$ cat src/rtl/debounce_defs.sv
// Shared width helpers and board-level debounce constants for the button/switch debouncers.
package debounce_defs;

   // 100 MHz board clock: a 625 us tick times 16 ticks gives a ~10 ms debounce window.
   localparam int unsigned CLK_HZ             = 100_000_000;
   localparam int unsigned BOARD_PRESCALE     = 62_500;
   localparam int unsigned BOARD_STABLE_TICKS = 16;

   // Bits needed to hold the values 0..n-1, never less than one bit.
   function automatic int unsigned width_of(input int unsigned n);
      return (n <= 1) ? 1 : $clog2(n);
   endfunction

   // Bits for a counter that must reach STABLE_TICKS-1, sized as $clog2(STABLE_TICKS+1).
   function automatic int unsigned cnt_width(input int unsigned stable_ticks);
      return width_of(stable_ticks + 1);
   endfunction

endpackage

$ cat src/rtl/debounce_channel.sv
// One debounced bit: synchroniser, stability counter, level register and edge strobes.
module debounce_channel
   import debounce_defs::*;
#(
   parameter int unsigned STABLE_TICKS = 16,
   parameter int unsigned SYNC_STAGES  = 2,
   parameter logic        INIT_LEVEL   = 1'b0
) (
   input  logic clk,
   input  logic rst_n,
   input  logic din,
   input  logic tick,
   output logic dout,
   output logic rise,
   output logic fall,
   output logic change_next
);

   localparam int unsigned CW = cnt_width(STABLE_TICKS);

   logic [SYNC_STAGES-1:0] sync;
   logic [CW-1:0]          cnt;
   logic                   dout_d;
   logic                   s;

   assign s = sync[SYNC_STAGES-1];

   // D input of rise|fall, so the bank can register any_change in the same cycle.
   assign change_next = dout ^ dout_d;

   // NOTE: every register here is written with <= so all stages sample pre-edge values;
   // a blocking assignment in the shift would collapse the synchroniser to a single flop.
   always_ff @(posedge clk or negedge rst_n) begin
      if (!rst_n) begin
         sync   <= {SYNC_STAGES{INIT_LEVEL}};
         cnt    <= '0;
         dout   <= INIT_LEVEL;
         dout_d <= INIT_LEVEL;
         rise   <= 1'b0;
         fall   <= 1'b0;
      end else begin
         sync   <= {sync[SYNC_STAGES-2:0], din};
         dout_d <= dout;
         rise   <= dout & ~dout_d;
         fall   <= ~dout & dout_d;

         if (s == dout) begin
            cnt <= '0;
         end else if (tick) begin
            if (cnt == CW'(STABLE_TICKS - 1)) begin
               dout <= ~dout;
               cnt  <= '0;
            end else begin
               cnt <= cnt + 1'b1;
            end
         end
      end
   end

endmodule

$ cat src/rtl/debounce_bank.sv
// Bank of independent debouncers sharing one prescaler tick, with a registered any_change flag.
module debounce_bank
   import debounce_defs::*;
#(
   parameter int unsigned          CHANNELS     = 4,
   parameter int unsigned          STABLE_TICKS = 16,
   parameter int unsigned          PRESCALE     = 1000,
   parameter int unsigned          SYNC_STAGES  = 2,
   parameter logic [CHANNELS-1:0]  INIT_LEVEL   = {CHANNELS{1'b0}}
) (
   input  logic                clk,
   input  logic                rst_n,
   input  logic [CHANNELS-1:0] din,
   output logic [CHANNELS-1:0] dout,
   output logic [CHANNELS-1:0] rise,
   output logic [CHANNELS-1:0] fall,
   output logic                any_change
);

   localparam int unsigned PW = width_of(PRESCALE);

   logic [PW-1:0]       pre_cnt;
   logic                tick;
   logic [CHANNELS-1:0] change_next;

   // With PRESCALE=1 the counter sits at zero and tick is permanently high.
   assign tick = (pre_cnt == PW'(PRESCALE - 1));

   always_ff @(posedge clk or negedge rst_n) begin
      if (!rst_n) begin
         pre_cnt <= '0;
      end else if (tick) begin
         pre_cnt <= '0;
      end else begin
         pre_cnt <= pre_cnt + 1'b1;
      end
   end

   for (genvar i = 0; i < CHANNELS; i++) begin : g_ch
      debounce_channel #(
         .STABLE_TICKS (STABLE_TICKS),
         .SYNC_STAGES  (SYNC_STAGES),
         .INIT_LEVEL   (INIT_LEVEL[i])
      ) u_ch (
         .clk         (clk),
         .rst_n       (rst_n),
         .din         (din[i]),
         .tick        (tick),
         .dout        (dout[i]),
         .rise        (rise[i]),
         .fall        (fall[i]),
         .change_next (change_next[i])
      );
   end

   always_ff @(posedge clk or negedge rst_n) begin
      if (!rst_n) begin
         any_change <= 1'b0;
      end else begin
         any_change <= |change_next;
      end
   end

endmodule

$ cat config.mk
export PLATFORM = ihp-sg13g2
export DESIGN_NAME = debounce_bank
export DESIGN_NICKNAME = d
export VERILOG_FILES = /design/src/rtl/debounce_defs.sv /design/src/rtl/debounce_channel.sv /design/src/rtl/debounce_bank.sv
export SDC_FILE = /design/constraint.sdc
export NUM_CORES = 1
export LEC_CHECK = 0
export BUFFER_PORTS_ARGS = -buffer_cell sg13g2_buf_2
export CAP_MARGIN = 20
export CORE_AREA = 17 17 126 129
export CTS_CLUSTER_SIZE = 6
export DETAILED_ROUTE_END_ITERATION = 10
export DIE_AREA = 0 0 143 146
export PLACE_DENSITY = 0.57
export SLEW_MARGIN = 5
export SYNTH_ARGS = -nofsm -noshare
export SYNTH_HDL_FRONTEND = slang
export SYNTH_HIERARCHICAL = 1
export SYNTH_SLANG_ARGS = --single-unit
$ cat constraint.sdc
create_clock -name clk -period 1.9 [get_ports clk]
set_input_delay 0.285 -clock clk [delete_from_list [all_inputs] [get_ports clk]]
set_output_delay 0.285 -clock clk [all_outputs]
set_load 0.02 [all_outputs]
$ cat ihp-sg13g2_excerpts/config.mk
# From ihp-sg13g2/config.mk (excerpt)
# A value set with ?= is a default, which the design's own settings replace.
export DONT_USE_CELLS += \
sg13g2_lgcp_1 \
sg13g2_sighold \
sg13g2_slgcp_1 \
sg13g2_dfrbp_2
export CORE_MARGIN ?= 17.5
export PLACE_DENSITY ?= 0.65
export MIN_ROUTING_LAYER    ?= Metal2
export MAX_ROUTING_LAYER    ?= Metal5
$ cat ihp-sg13g2_excerpts/tech.lef
# From ihp-sg13g2/lef/sg13g2_tech.lef (excerpt)
LAYER Metal1
  TYPE ROUTING ;
  DIRECTION HORIZONTAL ;
  PITCH 0.42 ;
  WIDTH 0.16 ;
END Metal1
LAYER Metal2
  TYPE ROUTING ;
  DIRECTION VERTICAL ;
  PITCH 0.48 ;
  WIDTH 0.20 ;
END Metal2
LAYER Metal3
  TYPE ROUTING ;
  DIRECTION HORIZONTAL ;
  PITCH 0.42 ;
  WIDTH 0.20 ;
END Metal3
LAYER Metal4
  TYPE ROUTING ;
  DIRECTION VERTICAL ;
  PITCH 0.48 ;
  WIDTH 0.20 ;
END Metal4
LAYER Metal5
  TYPE ROUTING ;
  DIRECTION HORIZONTAL ;
  PITCH 0.42 ;
  WIDTH 0.20 ;
END Metal5
# From ihp-sg13g2/lef/sg13g2_stdcell.lef (excerpt)
SITE CoreSite
  CLASS CORE ;
  SIZE 0.48 BY 3.78 ;
END CoreSite
$ cat ihp-sg13g2_excerpts/setRC.tcl
# From ihp-sg13g2/setRC.tcl (excerpt)
# Resistance in kohm and capacitance in pF, per um of wire. Final timing uses extracted values instead.
set_layer_rc -layer Metal2 -resistance 2.53519E-03 -capacitance 1.69121E-04
set_layer_rc -layer Metal3 -resistance 1.54329E-03 -capacitance 1.82832E-04
set_layer_rc -layer Metal4 -resistance 6.31424E-04 -capacitance 1.66454E-04
set_layer_rc -layer Metal5 -resistance 6.84051E-04 -capacitance 8.57431E-05
set_wire_rc -signal -resistance 2.07259E-03 -capacitance 1.73072E-04
set_wire_rc -clock -resistance 2.48603E-03 -capacitance 1.44812E-04
$ cat ihp-sg13g2_excerpts/cells.lib
/* An excerpt, not the whole library; the values are those that the flow read. Cells: for some kinds
   of gate, the type with the most total area after synthesis of the first run. It also covers part
   of the worst setup path after synthesis of the first run. Some of that path's arcs have their
   delay table, with only the index points near the path's slews and loads. Everything else is left
   out. */
/* ihp-sg13g2/lib/sg13g2_stdcell_typ_1p20V_25C.lib */
library (sg13g2_stdcell_typ_1p20V_25C) {
  delay_model : table_lookup;
  capacitive_load_unit (1,pf);
  leakage_power_unit : "1pW";
  time_unit : "1ns";
  voltage_unit : "1V";
  input_threshold_pct_fall : 50;
  input_threshold_pct_rise : 50;
  nom_temperature : 25;
  nom_voltage : 1.2;
  output_threshold_pct_fall : 50;
  output_threshold_pct_rise : 50;
  slew_lower_threshold_pct_fall : 20;
  slew_lower_threshold_pct_rise : 20;
  slew_upper_threshold_pct_fall : 80;
  slew_upper_threshold_pct_rise : 80;
  operating_conditions (sg13g2_stdcell_typ_1p20V_25C) {
    process : 1;
    temperature : 25;
    voltage : 1.2;
  }
  lu_table_template (TIMING_DELAY_7x7ds1) {
    variable_1 : input_net_transition;
    variable_2 : total_output_net_capacitance;
  }
  cell (sg13g2_a21oi_1) {
    area : 9.072;
    cell_leakage_power : 114.477;
    pin (Y) {
      direction : "output";
      function : "!((A1*A2)+B1)";
    }
    pin (A1) {
      direction : "input";
      capacitance : 0.00301392;
      rise_capacitance : 0.00298592;
      fall_capacitance : 0.00304192;
    }
    pin (A2) {
      direction : "input";
      capacitance : 0.00304949;
      rise_capacitance : 0.00309582;
      fall_capacitance : 0.00300316;
    }
    pin (B1) {
      direction : "input";
      capacitance : 0.00287829;
      rise_capacitance : 0.0029488;
      fall_capacitance : 0.00280779;
    }
  }
  cell (sg13g2_buf_4) {
    area : 14.5152;
    pin (X) {
      direction : "output";
      function : "A";
      timing () {
        related_pin : "A";
        timing_sense : positive_unate;
        timing_type : combinational;
        cell_fall (TIMING_DELAY_7x7ds1) {
          index_1 ("0.0186, 0.0966, 0.174");
          index_2 ("0.001, 0.0936");
          values ( \
            "0.0624446, 0.126646", \
            "0.0998451, 0.165055", \
            "0.124525, 0.191821" \
          );
        }
      }
    }
    pin (A) {
      direction : "input";
      capacitance : 0.00370215;
      rise_capacitance : 0.0038592;
      fall_capacitance : 0.00354511;
    }
  }
  cell (sg13g2_dfrbpq_1) {
    area : 48.9888;
    cell_leakage_power : 510.516;
    pin (Q) {
      direction : "output";
      function : "IQ";
      timing () {
        related_pin : "CLK";
        timing_sense : non_unate;
        timing_type : rising_edge;
        cell_rise (TIMING_DELAY_7x7ds1) {
          index_1 ("0.0186, 0.0966, 0.174");
          index_2 ("0.001, 0.0234, 0.039");
          values ( \
            "0.156312, 0.221556, 0.264872", \
            "0.193883, 0.259702, 0.303134", \
            "0.219552, 0.28525, 0.328671" \
          );
        }
      }
    }
    pin (CLK) {
      direction : "input";
      capacitance : 0.00276968;
      rise_capacitance : 0.00296935;
      fall_capacitance : 0.00253673;
    }
    pin (D) {
      direction : "input";
      capacitance : 0.00141962;
      rise_capacitance : 0.00140953;
      fall_capacitance : 0.00142972;
    }
    pin (RESET_B) {
      direction : "input";
      capacitance : 0.00508666;
      rise_capacitance : 0.00509659;
      fall_capacitance : 0.00507838;
    }
    ff (IQ,IQN) {
      clear : "RESET_B'";
      clocked_on : "CLK";
      next_state : "D";
    }
  }
  cell (sg13g2_mux2_1) {
    area : 18.144;
    cell_leakage_power : 246.339;
    pin (X) {
      direction : "output";
      function : "(!S*A0)+(S*A1)";
    }
    pin (A0) {
      direction : "input";
      capacitance : 0.00278055;
      rise_capacitance : 0.00282301;
      fall_capacitance : 0.00273808;
    }
    pin (A1) {
      direction : "input";
      capacitance : 0.00288461;
      rise_capacitance : 0.0029269;
      fall_capacitance : 0.00284232;
    }
    pin (S) {
      direction : "input";
      capacitance : 0.00505031;
      rise_capacitance : 0.00509659;
      fall_capacitance : 0.00500403;
    }
  }
  cell (sg13g2_nand4_1) {
    area : 10.8864;
    pin (Y) {
      direction : "output";
      function : "!(A*B*C*D)";
      timing () {
        related_pin : "D";
        timing_sense : negative_unate;
        timing_type : combinational;
        cell_fall (TIMING_DELAY_7x7ds1) {
          index_1 ("0.0186, 0.0966, 0.174");
          index_2 ("0.001, 0.0234");
          values ( \
            "0.0829563, 0.26089", \
            "0.108794, 0.289985", \
            "0.1265, 0.313436" \
          );
        }
      }
    }
    pin (A) {
      direction : "input";
      capacitance : 0.00287103;
      rise_capacitance : 0.00290247;
      fall_capacitance : 0.00283958;
    }
    pin (B) {
      direction : "input";
      capacitance : 0.00301034;
      rise_capacitance : 0.00310698;
      fall_capacitance : 0.00291369;
    }
    pin (C) {
      direction : "input";
      capacitance : 0.00302907;
      rise_capacitance : 0.00313842;
      fall_capacitance : 0.00291972;
    }
    pin (D) {
      direction : "input";
      capacitance : 0.00299934;
      rise_capacitance : 0.00312127;
      fall_capacitance : 0.00287742;
    }
  }
  cell (sg13g2_nor2_1) {
    area : 7.2576;
    cell_leakage_power : 82.9235;
    pin (Y) {
      direction : "output";
      function : "!(A+B)";
    }
    pin (A) {
      direction : "input";
      capacitance : 0.00304068;
      rise_capacitance : 0.00301218;
      fall_capacitance : 0.00306918;
    }
    pin (B) {
      direction : "input";
      capacitance : 0.00291906;
      rise_capacitance : 0.00299277;
      fall_capacitance : 0.00284534;
    }
  }
  cell (sg13g2_nor4_2) {
    area : 21.7728;
    pin (Y) {
      direction : "output";
      function : "!(A+B+C+D)";
      timing () {
        related_pin : "B";
        timing_sense : negative_unate;
        timing_type : combinational;
        cell_rise (TIMING_DELAY_7x7ds1) {
          index_1 ("0.0186, 0.0966");
          index_2 ("0.0468, 0.078");
          values ( \
            "0.381209, 0.565723", \
            "0.407908, 0.592791" \
          );
        }
      }
    }
    pin (A) {
      direction : "input";
      capacitance : 0.00575888;
      rise_capacitance : 0.00569235;
      fall_capacitance : 0.0058254;
    }
    pin (B) {
      direction : "input";
      capacitance : 0.00571716;
      rise_capacitance : 0.00569981;
      fall_capacitance : 0.0057345;
    }
    pin (C) {
      direction : "input";
      capacitance : 0.00567206;
      rise_capacitance : 0.00570015;
      fall_capacitance : 0.00564397;
    }
    pin (D) {
      direction : "input";
      capacitance : 0.00553397;
      rise_capacitance : 0.00571868;
      fall_capacitance : 0.00534926;
    }
  }
  cell (sg13g2_xnor2_1) {
    area : 14.5152;
    cell_leakage_power : 194.767;
    pin (Y) {
      direction : "output";
      function : "!(A^B)";
    }
    pin (A) {
      direction : "input";
      capacitance : 0.00562179;
      rise_capacitance : 0.00565498;
      fall_capacitance : 0.0055886;
    }
    pin (B) {
      direction : "input";
      capacitance : 0.00508831;
      rise_capacitance : 0.00510961;
      fall_capacitance : 0.00506701;
    }
  }
}
---- Word level (Yosys, flattened, before mapping) ----
Cells that the tools add are included.
cells by class
  equal/unequal tests ..................... 9
  bitwise operators ....................... 24
  reductions and logical operators ........ 9
  multiplexer cells ....................... 13
  add/sub/neg operators ................... 5
operators with widths
  kind                   count
  $mux 5                 12
  $add 5x1->5 const B    4
  $eq 5x4->1 const B     4
  $not 1->1              12
  $reduce_and 3->1       4
  $add 10x1->10 const B  1
  $eq 10x10->1 const B   1
  $mux 10                1
  $and 1x1->1            8
  $reduce_bool 2->1      4
  $eq 1x1->1             4
  $reduce_or 4->1        1
  $xor 1x1->1            4
storage, ports and cells
  output and inout port bits .............. 13
  register bits ........................... 55
  bits of input ports ..................... 6

---- Depth between registers and ports, before layout ----
Gate-level depths: netlist of the first run.
  depth in word-level cells ............... 4
  gate-level depth with buffers ........... 6
  gate-level depth less buffers ........... 5

---- Modules after synthesis ----
Netlist of the first run, hierarchy kept.
modules (own cells, without submodules)
  module            instances  cells an instance  area each (um2)  sequential area each (um2)
  debounce_channel  4          30                 747.5            538.9
  debounce_bank     1          60                 1019.7           538.9

---- Worst setup path after synthesis of the first run ----
OpenSTA, ideal clock, no wires.
  kind .................................... register to register
  start ................................... reg pre_cnt[5]
  end ..................................... reg g_ch[0].u_ch.dout
  slack ................................... 0.361 ns
  stages on the path, launching flop included .. 7
  period minus slack after synthesis ...... 1.539 ns
  data arrival time ....................... 1.420 ns
  cells stage by stage .................... dfrbpq_1 nand4_1 buf_4 nor4_2 and4_1 nand3b_1 mux2_1
on the way
  longest elaborated chain between the ends .. 2
ends and longest elaborated chain
  what                        line                    text
  start, declared             debounce_bank.sv:22     logic [PW-1:0] pre_cnt;
  start signal, assigned      debounce_bank.sv:35     pre_cnt <= pre_cnt + 1'b1;
  $eq 10x10->1                debounce_bank.sv:27     assign tick = (pre_cnt == PW'(PRESCALE - 1));
  net tick                    debounce_bank.sv:23     logic tick;
  $reduce_and 3->1 (no line)  -
  end signal, assigned        debounce_channel.sv:51  dout <= ~dout;
  end, declared               debounce_channel.sv:13  output logic dout,
The timed path passes the listed nets, and every way through them passes these cells.
A chain may end at the register's enable or synchronous reset.

---- Worst setup path after layout of the first run ----
  start ................................... reg pre_cnt[6]
  end ..................................... reg g_ch[0].u_ch.dout
Same word-level chain as after synthesis.

---- Cells and area after synthesis of the first run, for the excerpt's cell types ----
instances and area
  cell type                      count  total area (um2)
  dfrbpq_1                       55     2694.4
  xnor2_1                        14     203.2
  nor2_1                         19     137.9
  mux2_1                         6      108.9
  a21oi_1                        8      72.6
  nand4_1                        2      21.8
  nor4_2                         1      21.8
  buf_4                          1      14.5
  types not in the excerpt (15)  74     734.8
  total                          180    4009.8

---- Slew, load and delay along the worst setup path after synthesis of the first run ----
OpenSTA, ideal clock, no wires.
start of the path
  kind .................................... register to register
  clock arrival at the launching flip-flop .. 0.0000 ns
arcs
  cell type  arc       transitions   input transition (ns)  load capacitance (pF)  arc delay (ns)
  dfrbpq_1   CLK -> Q  rise -> rise  0.0000                 0.0178                 0.1962
  nand4_1    D -> Y    rise -> fall  0.0817                 0.0036                 0.1244
  buf_4      A -> X    fall -> fall  0.0842                 0.0242                 0.1102
  nor4_2     B -> Y    fall -> rise  0.0352                 0.0584                 0.4554
  and4_1     D -> X    rise -> rise  0.5382                 0.0113                 0.2927
  nand3b_1   B -> Y    rise -> fall  0.0770                 0.0050                 0.1003
  mux2_1     S -> X    fall -> rise  0.0738                 0.0014                 0.1404
at the end point
  data arrival time ....................... 1.4197 ns
  required time ........................... 1.7804 ns
  slack ................................... 0.3607 ns

==> impl_metrics.tcl, run 1 <==
set metrics [dict create \
    syn_inst 180 \
    remaining_drc_errors 0 \
    syn_area_mm2 0.004010 \
    setup_tns_ps 0 \
    n_antenna_cell 0 \
    coreArea_mm2 0.01189 \
    maxSlewHeadroom 0.8658 \
    period_minus_slack_ps 1573 \
    vdd.ir_drop.worst_uv 1946 \
    drtIter0Drc 74 \
    vias_per_cell 6.124 \
    die_w_um 143 \
    maxCapViolations 0 \
    cp_max_fo 8 \
    die_area_mm2 0.02088 \
    syn_nets 186 \
    ys_seq_area_frac 0.6719 \
    taps 0 \
    vias 1335 \
    cts.path.max_buffers 2 \
    fill_cells 735 \
    path_clk_slew_ps 50 \
    drive_gt1_frac 0.1330 \
    grt_max_degree 9 \
    ant_nets 0 \
    startpoint_type "flop" \
    tightest_slew_ps 336.5 \
    grt_pass1_wl_um 8092 \
    final_nets 225 \
    fp.dieH_um 146 \
    dp_hpwl_um 3423 \
    multi_input_area_mm2 0.001274 \
    arrival_ps 1690 \
    grt_overflow 0 \
    numPortBuffers 18 \
    area_delta_synth_final_pct 9.276 \
    slew_viol_final 0 \
    status "complete, no violations" \
    firstDrtPassIters 4 \
    routed_wl_um 4824 \
    cts_tree "built" \
    post-cts-setup-buffers 0 \
    ctsRootBufferMaster "buf_4" \
    regArea_mm2 0.002694 \
    dp_slack_ps 341.2 \
    p_per_area_mw_per_mm2 454.3 \
    drv_fanout 0 \
    leakage_uw 0.4878 \
    fmax_mhz 635.6 \
    place_congestion 0.4375 \
    cts_buffers 9 \
    critPathRequiredTime_ps 2020 \
    rows 29 \
    ys_ff_latch 55 \
    antenna_found_initial 0 \
    clock_skew_ps 5.120 \
    wl_per_cell_um 22.13 \
    cts.htree.levels 3 \
    hold_viol 0 \
    clock-sinks 55 \
    cp-end-kind "flop" \
    synthDistinctLibCells 23 \
    clock_latency_ps 230 \
    mostFrequentLayoutCell "dfrbpq_1" \
    synth_warnings 7 \
    cts_resized 0 \
    hold_ws_ps 137.5 \
    io_pins 19 \
    critPathKind "flop to flop" \
    postCtsHoldBufs 0 \
    first_global_vias 1422 \
    min_period_over_period 0.8280 \
    initial_core_util 0.3372 \
    layout.cells.most_common_list "dfrbpq_1 (55), nor2_1 (19), buf_2 (18)" \
    fin_ws_ps 326.7 \
    grt_use_total 0.03422 \
    min_path_type "input pin to flop" \
    setup_violations 0 \
    avgSynthCellArea_um2 22.28 \
    rsz0062_at_grt "false" \
]
layout make-up:
cell class | count | share of cell area
flip-flops and latches | 55 | 0.6149
multi-input cells | 119 | 0.2907
repair buffers | 29 | 0.05714
clock buffers | 9 | 0.02981
inverters | 5 | 0.006211
clock inverters | 1 | 0.001242
stage by stage:
stage          total power (uW)  cell area [um2]  instances    util
3_5_place_dp               1604             4246        208  0.3570
3_3_place_gp               1604             4246        208  0.3570
6_report                   1990             4382        218  0.3685
4_1_cts                    2011             4382        218  0.3685
5_1_grt                    2050             4382        218  0.3685
2_1_floorplan              1582             4010        180       -
cells by family after synthesis:
logic type / share of synthesized area
xor gates and xnor gates: 0.08326
muxes: 0.02715
and+or+nand+nor: 0.1710
buffers and inverters: 0.01041
DFF: 0.6719
AOI/OAI and AO/OA: 0.03620
layer usage:
metal   GRT usage  vias up  share of wire  wire length (um)
Metal1          -      728              -                 -
Metal2    0.08176      593           0.52              2509
Metal3    0.05731       14           0.47              2263
Metal4          0        0          0.011                52
Metal5          0        -              0                 0
cell usage after synthesis (all sizes together):
cell type   n  area, um2
o21ai       8      72.58
xor2        9      130.6
and2        1      9.072
and3        1      12.70
nand4       2      21.77
nor2       19      137.9
nor2b      11      99.79
and4        4      58.06
a21oi       8      72.58
nand3b      4      50.80
dfrbpq     55       2694
mux2        6      108.9
or2         6      54.43
buf         1      14.52
nor4        2      32.66
nor3        4      36.29
nand3       6      54.43
or4         1      14.52
xnor2      14      203.2
inv         5      27.22
nand2       8      58.06
nand2b      5      45.36
path summary, 6_finish.rpt:
kind	from	end	slack [ps]	depth (start not counted)
max in group asynchronous	rst_n	g_ch[3].u_ch/cnt[3]$_DFFE_PN0P_	1140	3
min	din[2]	g_ch[2].u_ch/sync[0]$_DFF_PN0_	140	1
max reg2reg	pre_cnt[6]$_DFF_PN0_	g_ch[0].u_ch/dout$_DFFE_PN0P_	330	6
min reg2reg	g_ch[0].u_ch/sync[0]$_DFF_PN0_	g_ch[0].u_ch/sync[1]$_DFF_PN0_	200	0
max	pre_cnt[6]$_DFF_PN0_	g_ch[0].u_ch/dout$_DFFE_PN0P_	330	6
min in group asynchronous	rst_n	g_ch[2].u_ch/sync[0]$_DFF_PN0_	260	1
critical path, stage by stage (launching register included):
cell and delay (ps):
dfrbpq_1 250, nand3_1 200, nor4_2 340, buf_4 220, and4_1 210, nand3b_1 110, mux2_1 140
flip-flops by register name, indices dropped and copies added (netlist names):
register	cells
any_change	1
g_ch.u_ch/cnt	20
g_ch.u_ch/dout	4
g_ch.u_ch/dout_d	4
g_ch.u_ch/fall	4
g_ch.u_ch/rise	4
g_ch.u_ch/sync	8
pre_cnt	10
power breakdown:
part / internal, uW / total [uW] / switching [uW]
Sequential: 1550 / 1550 / 1.97
Clock: 176 / 409 / 233
Combinational: 7.80 / 26.3 / 18.4
Total: 1740 / 1990 / 253
Note: power is estimated with default switching activity, not from simulation.
==> run 2, diff against run 1 <==
Settings changed: ABC_AREA set to 1, CORE_AREA 17 17 126 129 to 17 17 124 127, DIE_AREA 0 0 143 146 to 0 0 141 144, PLACE_DENSITY 0.57 to 0.58.
Clock period 1.9 ns to 1.6 ns, I/O delays scaled along.
==> impl_metrics.tcl, run 2 <==
set metrics [dict create \
    status "complete, no violations" \
    die_area_mm2 0.02030 \
    largest_register_ffs 20 \
    ctsRootBufferMaster "buf_4" \
    firstDrtPassIters 4 \
    worst_r2r_path_depth 10 \
    fmax_mhz 788.9 \
    min_period_over_period 0.7923 \
    io_pins 19 \
    layout.cells.most_common_list "dfrbpq_1 (55), nor2b_1 (26), nor2_1 (26)" \
    final_nets 244 \
    hold_viol 0 \
    maxSlewHeadroom 0.9108 \
    drtIter0Drc 70 \
    avgSynthCellArea_um2 20.05 \
    leakage_uw 0.4544 \
    cp_max_fo 8 \
    synth.top_cell.area_share 0.6856 \
    synth.largest_area_cell "dfrbpq_1" \
    clock-sinks 55 \
    synthDistinctLibCells 20 \
    placed_cells 227 \
    routed_wl_um 4852 \
    r2r_slack_ps 330 \
    critPathRequiredTime_ps 1720 \
    yosysMostFrequentCell "dfrbpq_1" \
    place_congestion 0.4690 \
    die_w_um 141 \
    syn_nets 202 \
    ys_ff_latch 55 \
    fp.dieH_um 144 \
    holdPathStages 1 \
    n_antenna_cell 0 \
    clock_latency_ps 230 \
    antenna_found_initial 0 \
    arrival_ps 1390 \
    largestRegisters "g_ch.u_ch/cnt x20, pre_cnt x10, g_ch.u_ch/sync x8" \
    vias_per_cell 5.515 \
    synth_xor_area_frac 0.02585 \
    ys_seq_area_frac 0.6856 \
    maxCapViolations 0 \
    numPortBuffers 18 \
    grt_max_degree 9 \
    syn_inst 196 \
    area_delta_synth_final_pct 10.11 \
    period_minus_slack_ps 1268 \
    cts_tree "built" \
    setup_tns_ps 0 \
    post-cts-setup-buffers 0 \
    taps 0 \
    path_clk_slew_ps 50 \
    synth.area.mux_share 0 \
    reg2reg_from "pre_cnt[4]$_DFF_PN0_" \
    grt_pass1_wl_um 7992 \
    synth_comb_area_leader "simple AND/OR/NAND/NOR gates" \
    synth_common_cells "dfrbpq_1 (55), nor2_1 (26), nor2b_1 (26)" \
    regMostFlops "g_ch.u_ch/cnt" \
    cts_buffers 9 \
    rows 28 \
    critPathKind "flop to flop" \
    synth.area.top_cells "dfrbpq_1 (69%), nor2b_1 (6.0%), nor2_1 (4.8%)" \
    grt_overflow 0 \
    synth_warnings 7 \
    synth-simple-area-share 0.2493 \
    first_global_vias 1362 \
    clock_skew_ps 3.819 \
    cts.htree.levels 3 \
    hold_ws_ps 91.36 \
    grt_use_total 0.03547 \
    dp_hpwl_um 3541 \
    synth_compound_area_frac 0.01847 \
    cts_resized 0 \
    wl_per_cell_um 20.47 \
    setup_violations 0 \
    syn_area_mm2 0.003930 \
    synthFlopType "dfrbpq_1" \
    ant_nets 0 \
    slew_viol_final 0 \
    r2r_end "g_ch[1].u_ch/dout$_DFFE_PN0P_" \
    min_to "g_ch[0].u_ch/sync[0]$_DFF_PN0_" \
    coreArea_mm2 0.01128 \
    initial_core_util 0.3485 \
    postCtsHoldBufs 0 \
    rsz0062_at_grt "false" \
    startpoint_type "flop" \
    p_per_area_mw_per_mm2 545.9 \
    tightest_slew_ps 223.6 \
    vdd.ir_drop.worst_uv 4127 \
    min_path_type "input pin to flop" \
    mostFrequentLayoutCell "dfrbpq_1" \
    drv_fanout 0 \
    remaining_drc_errors 0 \
    drive_gt1_frac 0.1857 \
    cts.path.max_buffers 2 \
    vias 1307 \
    cp-end-kind "flop" \
    hp-start "din[0]" \
    stdcell_count 237 \
]
-- run 2: how the worst max path moves through the flow --
stage	depth (start not counted)	slack, ps	from	endpoint
after floorplan	9	540	pre_cnt[4]$_DFF_PN0_	g_ch[0].u_ch/dout$_DFFE_PN0P_
after CTS	10	330	pre_cnt[4]$_DFF_PN0_	g_ch[1].u_ch/dout$_DFFE_PN0P_
after global placement	10	360	pre_cnt[4]$_DFF_PN0_	g_ch[1].u_ch/dout$_DFFE_PN0P_
after global routing	10	180	pre_cnt[4]$_DFF_PN0_	g_ch[3].u_ch/cnt[3]$_DFFE_PN0P_
after detailed placement	10	350	pre_cnt[4]$_DFF_PN0_	g_ch[1].u_ch/dout$_DFFE_PN0P_
final	10	330	pre_cnt[4]$_DFF_PN0_	g_ch[1].u_ch/dout$_DFFE_PN0P_
-- run 2: logic make-up (layout without fill, tap and decap cells) --
| kind of cell | after synthesis | in the layout |
|---|---|---|
| DFF | 55 | 55 |
| buffers and inverters | 15 | 56 |
| xor gates and xnor gates | 7 | 7 |
| AOI/OAI and AO/OA | 8 | 8 |
| and+or+nand+nor | 111 | 111 |
-- run 2: critical path: stages (launching register included) --
cell      delay [ps]
dfrbpq_1         190
inv_1             60
nand2_1           50
nor3_1           110
nor2b_2          200
buf_2            170
nand2_2           90
nor2_2           110
nand2_1           70
nor2b_1           60
nor2_1            40
-- run 2: final cells by class --
type	count	area, um2
clock buffer	9	130.6
clock inverter	1	5.443
fill	696	6951
inverter	15	81.65
multi-input combinational	126	1154
sequential	55	2694
timing repair buffer	31	261.3
-- run 2: metrics by stage --
step                cell area (um2)  setup slack [ps]  power, uW    util
floorplan                      3930             536.8       1882       -
global placement               4191             358.4       1910  0.3716
detailed placement             4191             347.9       1910  0.3716
CTS                            4327             329.8       2386  0.3837
global route                   4327             184.9       2431  0.3837
finish                         4327             332.4       2362  0.3837
-- run 2: where the power goes --
group	switching (uW)	total, uW	internal (uW)
combinational	23.4	36.7	13.2
clock	269	479	209
sequential	2.41	1850	1840
total	295	2360	2070
-- run 2: per-layer routing --
layer / wire length [um] / part of all wire / track usage
Metal4: 55 / 0.011 / 0.0002208
Metal3: 2166 / 0.45 / 0.06027
Metal2: 2626 / 0.54 / 0.08346
Metal5: 2 / 0.00041 / 0
==> run 3, diff against run 2 <==
Settings changed: ABC_AREA 1 to 0, CORE_AREA 17 17 124 127 to 17 17 126 129, DIE_AREA 0 0 141 144 to 0 0 143 146, PLACE_DENSITY 0.58 to 0.57.
Clock period 1.6 ns to 1.3 ns, I/O delays scaled along.
==> impl_metrics.tcl, run 3 (synthesis gave the netlist of run 1 again) <==
set metrics [dict create \
    path_clk_slew_ps 50 \
    grt_overflow 0 \
    regMostFlops "g_ch.u_ch/cnt" \
    drv_fanout 0 \
    setup_violations 0 \
    tightest_slew_ps 211.6 \
    arrival_ps 1330 \
    grt_use_total 0.03562 \
    drive_gt1_frac 0.1757 \
    grt_max_degree 9 \
    die_w_um 143 \
    pwr-share-seq 0.763 \
    wl_metal2_um 2755 \
    fp.dieH_um 146 \
    p_sw_frac 0.1297 \
    hold_viol 0 \
    min_path_type "input pin to flop" \
    io_pins 19 \
    first_global_vias 1434 \
    dp_hpwl_um 3522 \
    grt_pass1_wl_um 8301 \
    taps 0 \
    reg2reg_from "pre_cnt[5]$_DFF_PN0_" \
    startpoint_type "flop" \
    status "complete, no violations" \
    critical-path-max-stage-delay_ps 200 \
    coreArea_mm2 0.01189 \
    ant_nets 0 \
    ctsRootBufferMaster "buf_4" \
    antenna_found_initial 0 \
    stdcell_count 239 \
    layout.cells.most_common_list "dfrbpq_1 (48), buf_1 (25), buf_2 (23)" \
    dp_slack_ps 94.63 \
    remaining_drc_errors 0 \
    slew_viol_final 0 \
    cts_buffers 9 \
    numPortBuffers 18 \
    period_minus_slack_ps 1214 \
    top_layer_used "Metal4" \
    vias 1366 \
    cts_tree "built" \
    cts.htree.levels 3 \
    n_antenna_cell 0 \
    die_area_mm2 0.02088 \
    wl_metal3_um 2277 \
    cts.path.max_buffers 2 \
    slowest_stage "dfrbpq_2" \
    clock_latency_ps 240 \
    initial_core_util 0.3372 \
    pwr-share-clk 0.223 \
    placed_cells 214 \
    fmax_mhz 823.8 \
    clock-sinks 55 \
    place_congestion 0.4449 \
    maxSlewHeadroom 0.9156 \
    firstDrtPassIters 4 \
    multi_input_area_mm2 0.001274 \
    total_power_uw 2982 \
    largest_register_ffs 20 \
    fin_util 0.3837 \
    leakage_uw 0.4793 \
    area_delta_synth_final_pct 13.80 \
    clock_skew_ps 7.853 \
    cp-end-kind "flop" \
    fill_cells 726 \
    final_nets 240 \
    mostFrequentLayoutCell "dfrbpq_1" \
    critPathKind "flop to flop" \
    cp_max_fo 8 \
    rows 29 \
    wl_per_cell_um 21.17 \
    startpoint "pre_cnt[5]$_DFF_PN0_" \
    min_period_over_period 0.9338 \
    drtIter0Drc 75 \
    largestRegisters "g_ch.u_ch/cnt x20, pre_cnt x10, g_ch.u_ch/sync x8" \
    vdd.ir_drop.worst_uv 3629 \
    crit_chain "nand4_1, nor4_2, buf_4, and4_1, nand3b_1, mux2_1" \
    fin_ws_ps 86.11 \
    maxCapViolations 0 \
    dr_wl_metal4_um 27 \
    p_int_uw 2595 \
    critPathRequiredTime_ps 1420 \
    postCtsHoldBufs 0 \
    hp-start "din[2]" \
    switchingPower_uw 386.8 \
    routed_wl_um 5060 \
    combPwrFrac 0.014 \
    p_per_area_mw_per_mm2 653.4 \
    regArea_mm2 0.002707 \
    vias_per_cell 5.715 \
]
## run 3: cell types whose count changed in the layout (fill, tap and decap cells not counted), sizes merged, moves of 6 or more
cell / previous run / this run
o21ai: 2 / 8
mux2: 0 / 6
xnor2: 6 / 14
inv: 16 / 6
xor2: 1 / 9
nor2: 30 / 19
buf: 40 / 59
nor2b: 29 / 11
nand2: 22 / 8
nor3: 17 / 4
## run 3: layout make-up
class                           count  share of cell area
Clock buffer                       15             0.03817
Multi-Input combinational cell    119              0.2791
Clock inverter                      1            0.001193
Timing Repair Buffer               44             0.08231
Inverter                            5            0.005964
Sequential cell                    55              0.5932
## run 3: critical path: cells and delay by family, from the launching register on
family / cells / cell delay, ps
and+or+nand+nor: 4 / 600
DFF: 1 / 200
buffers and inverters: 1 / 150
muxes: 1 / 150
## run 3: per-stage QoR
| stage | hold slack [ps] | TNS, ps | cell area, um2 |
|---|---|---|---|
| final | 42.91 | 0 | 4563 |
| after global routing | 8.529 | -5.521 | 4563 |
| after CTS | 29.92 | 0 | 4487 |
| after detailed placement | 184.8 | 0 | 4307 |
| after global placement | 183.7 | 0 | 4307 |
| after floorplan | 183.6 | -830.4 | 4019 |
## run 3: repair_timing
item                                    4_1_cts  5_1_grt
setup buffers                                 0        9
gates resized for setup                       0        4
endpoints found under the hold margin         0        0
endpoints found under the setup margin        0        7
## run 3: final timing paths
check | end | slack (ps) | cells past startpoint
max | g_ch[0].u_ch/dout$_DFFE_PN0P_ | 90 | 6
min | g_ch[2].u_ch/sync[0]$_DFF_PN0_ | 40 | 1
max reg2reg | g_ch[0].u_ch/dout$_DFFE_PN0P_ | 90 | 6
min reg2reg | g_ch[2].u_ch/sync[1]$_DFF_PN0_ | 200 | 0
max in group asynchronous | g_ch[1].u_ch/cnt[4]$_DFFE_PN0P_ | 730 | 3
min in group asynchronous | g_ch[2].u_ch/cnt[0]$_DFFE_PN0P_ | 200 | 1
## run 3: per-layer routing
| metal | up-vias | global-route usage |
|---|---|---|
| Metal4 | 0 | 0 |
| Metal3 | 8 | 0.05748 |
| Metal1 | 765 | - |
| Metal2 | 593 | 0.08778 |
| Metal5 | - | 0 |
## run 3: power groups by stage
stage / logic [uW] / registers, uW / clock network, uW
2_1_floorplan: 7.19 / 2310 / 0
3_3_place_gp: 43.3 / 2310 / 0
3_5_place_dp: 43.0 / 2310 / 0
4_1_cts: 43.4 / 2270 / 687
5_1_grt: 46.8 / 2270 / 752
6_report: 41.7 / 2270 / 666
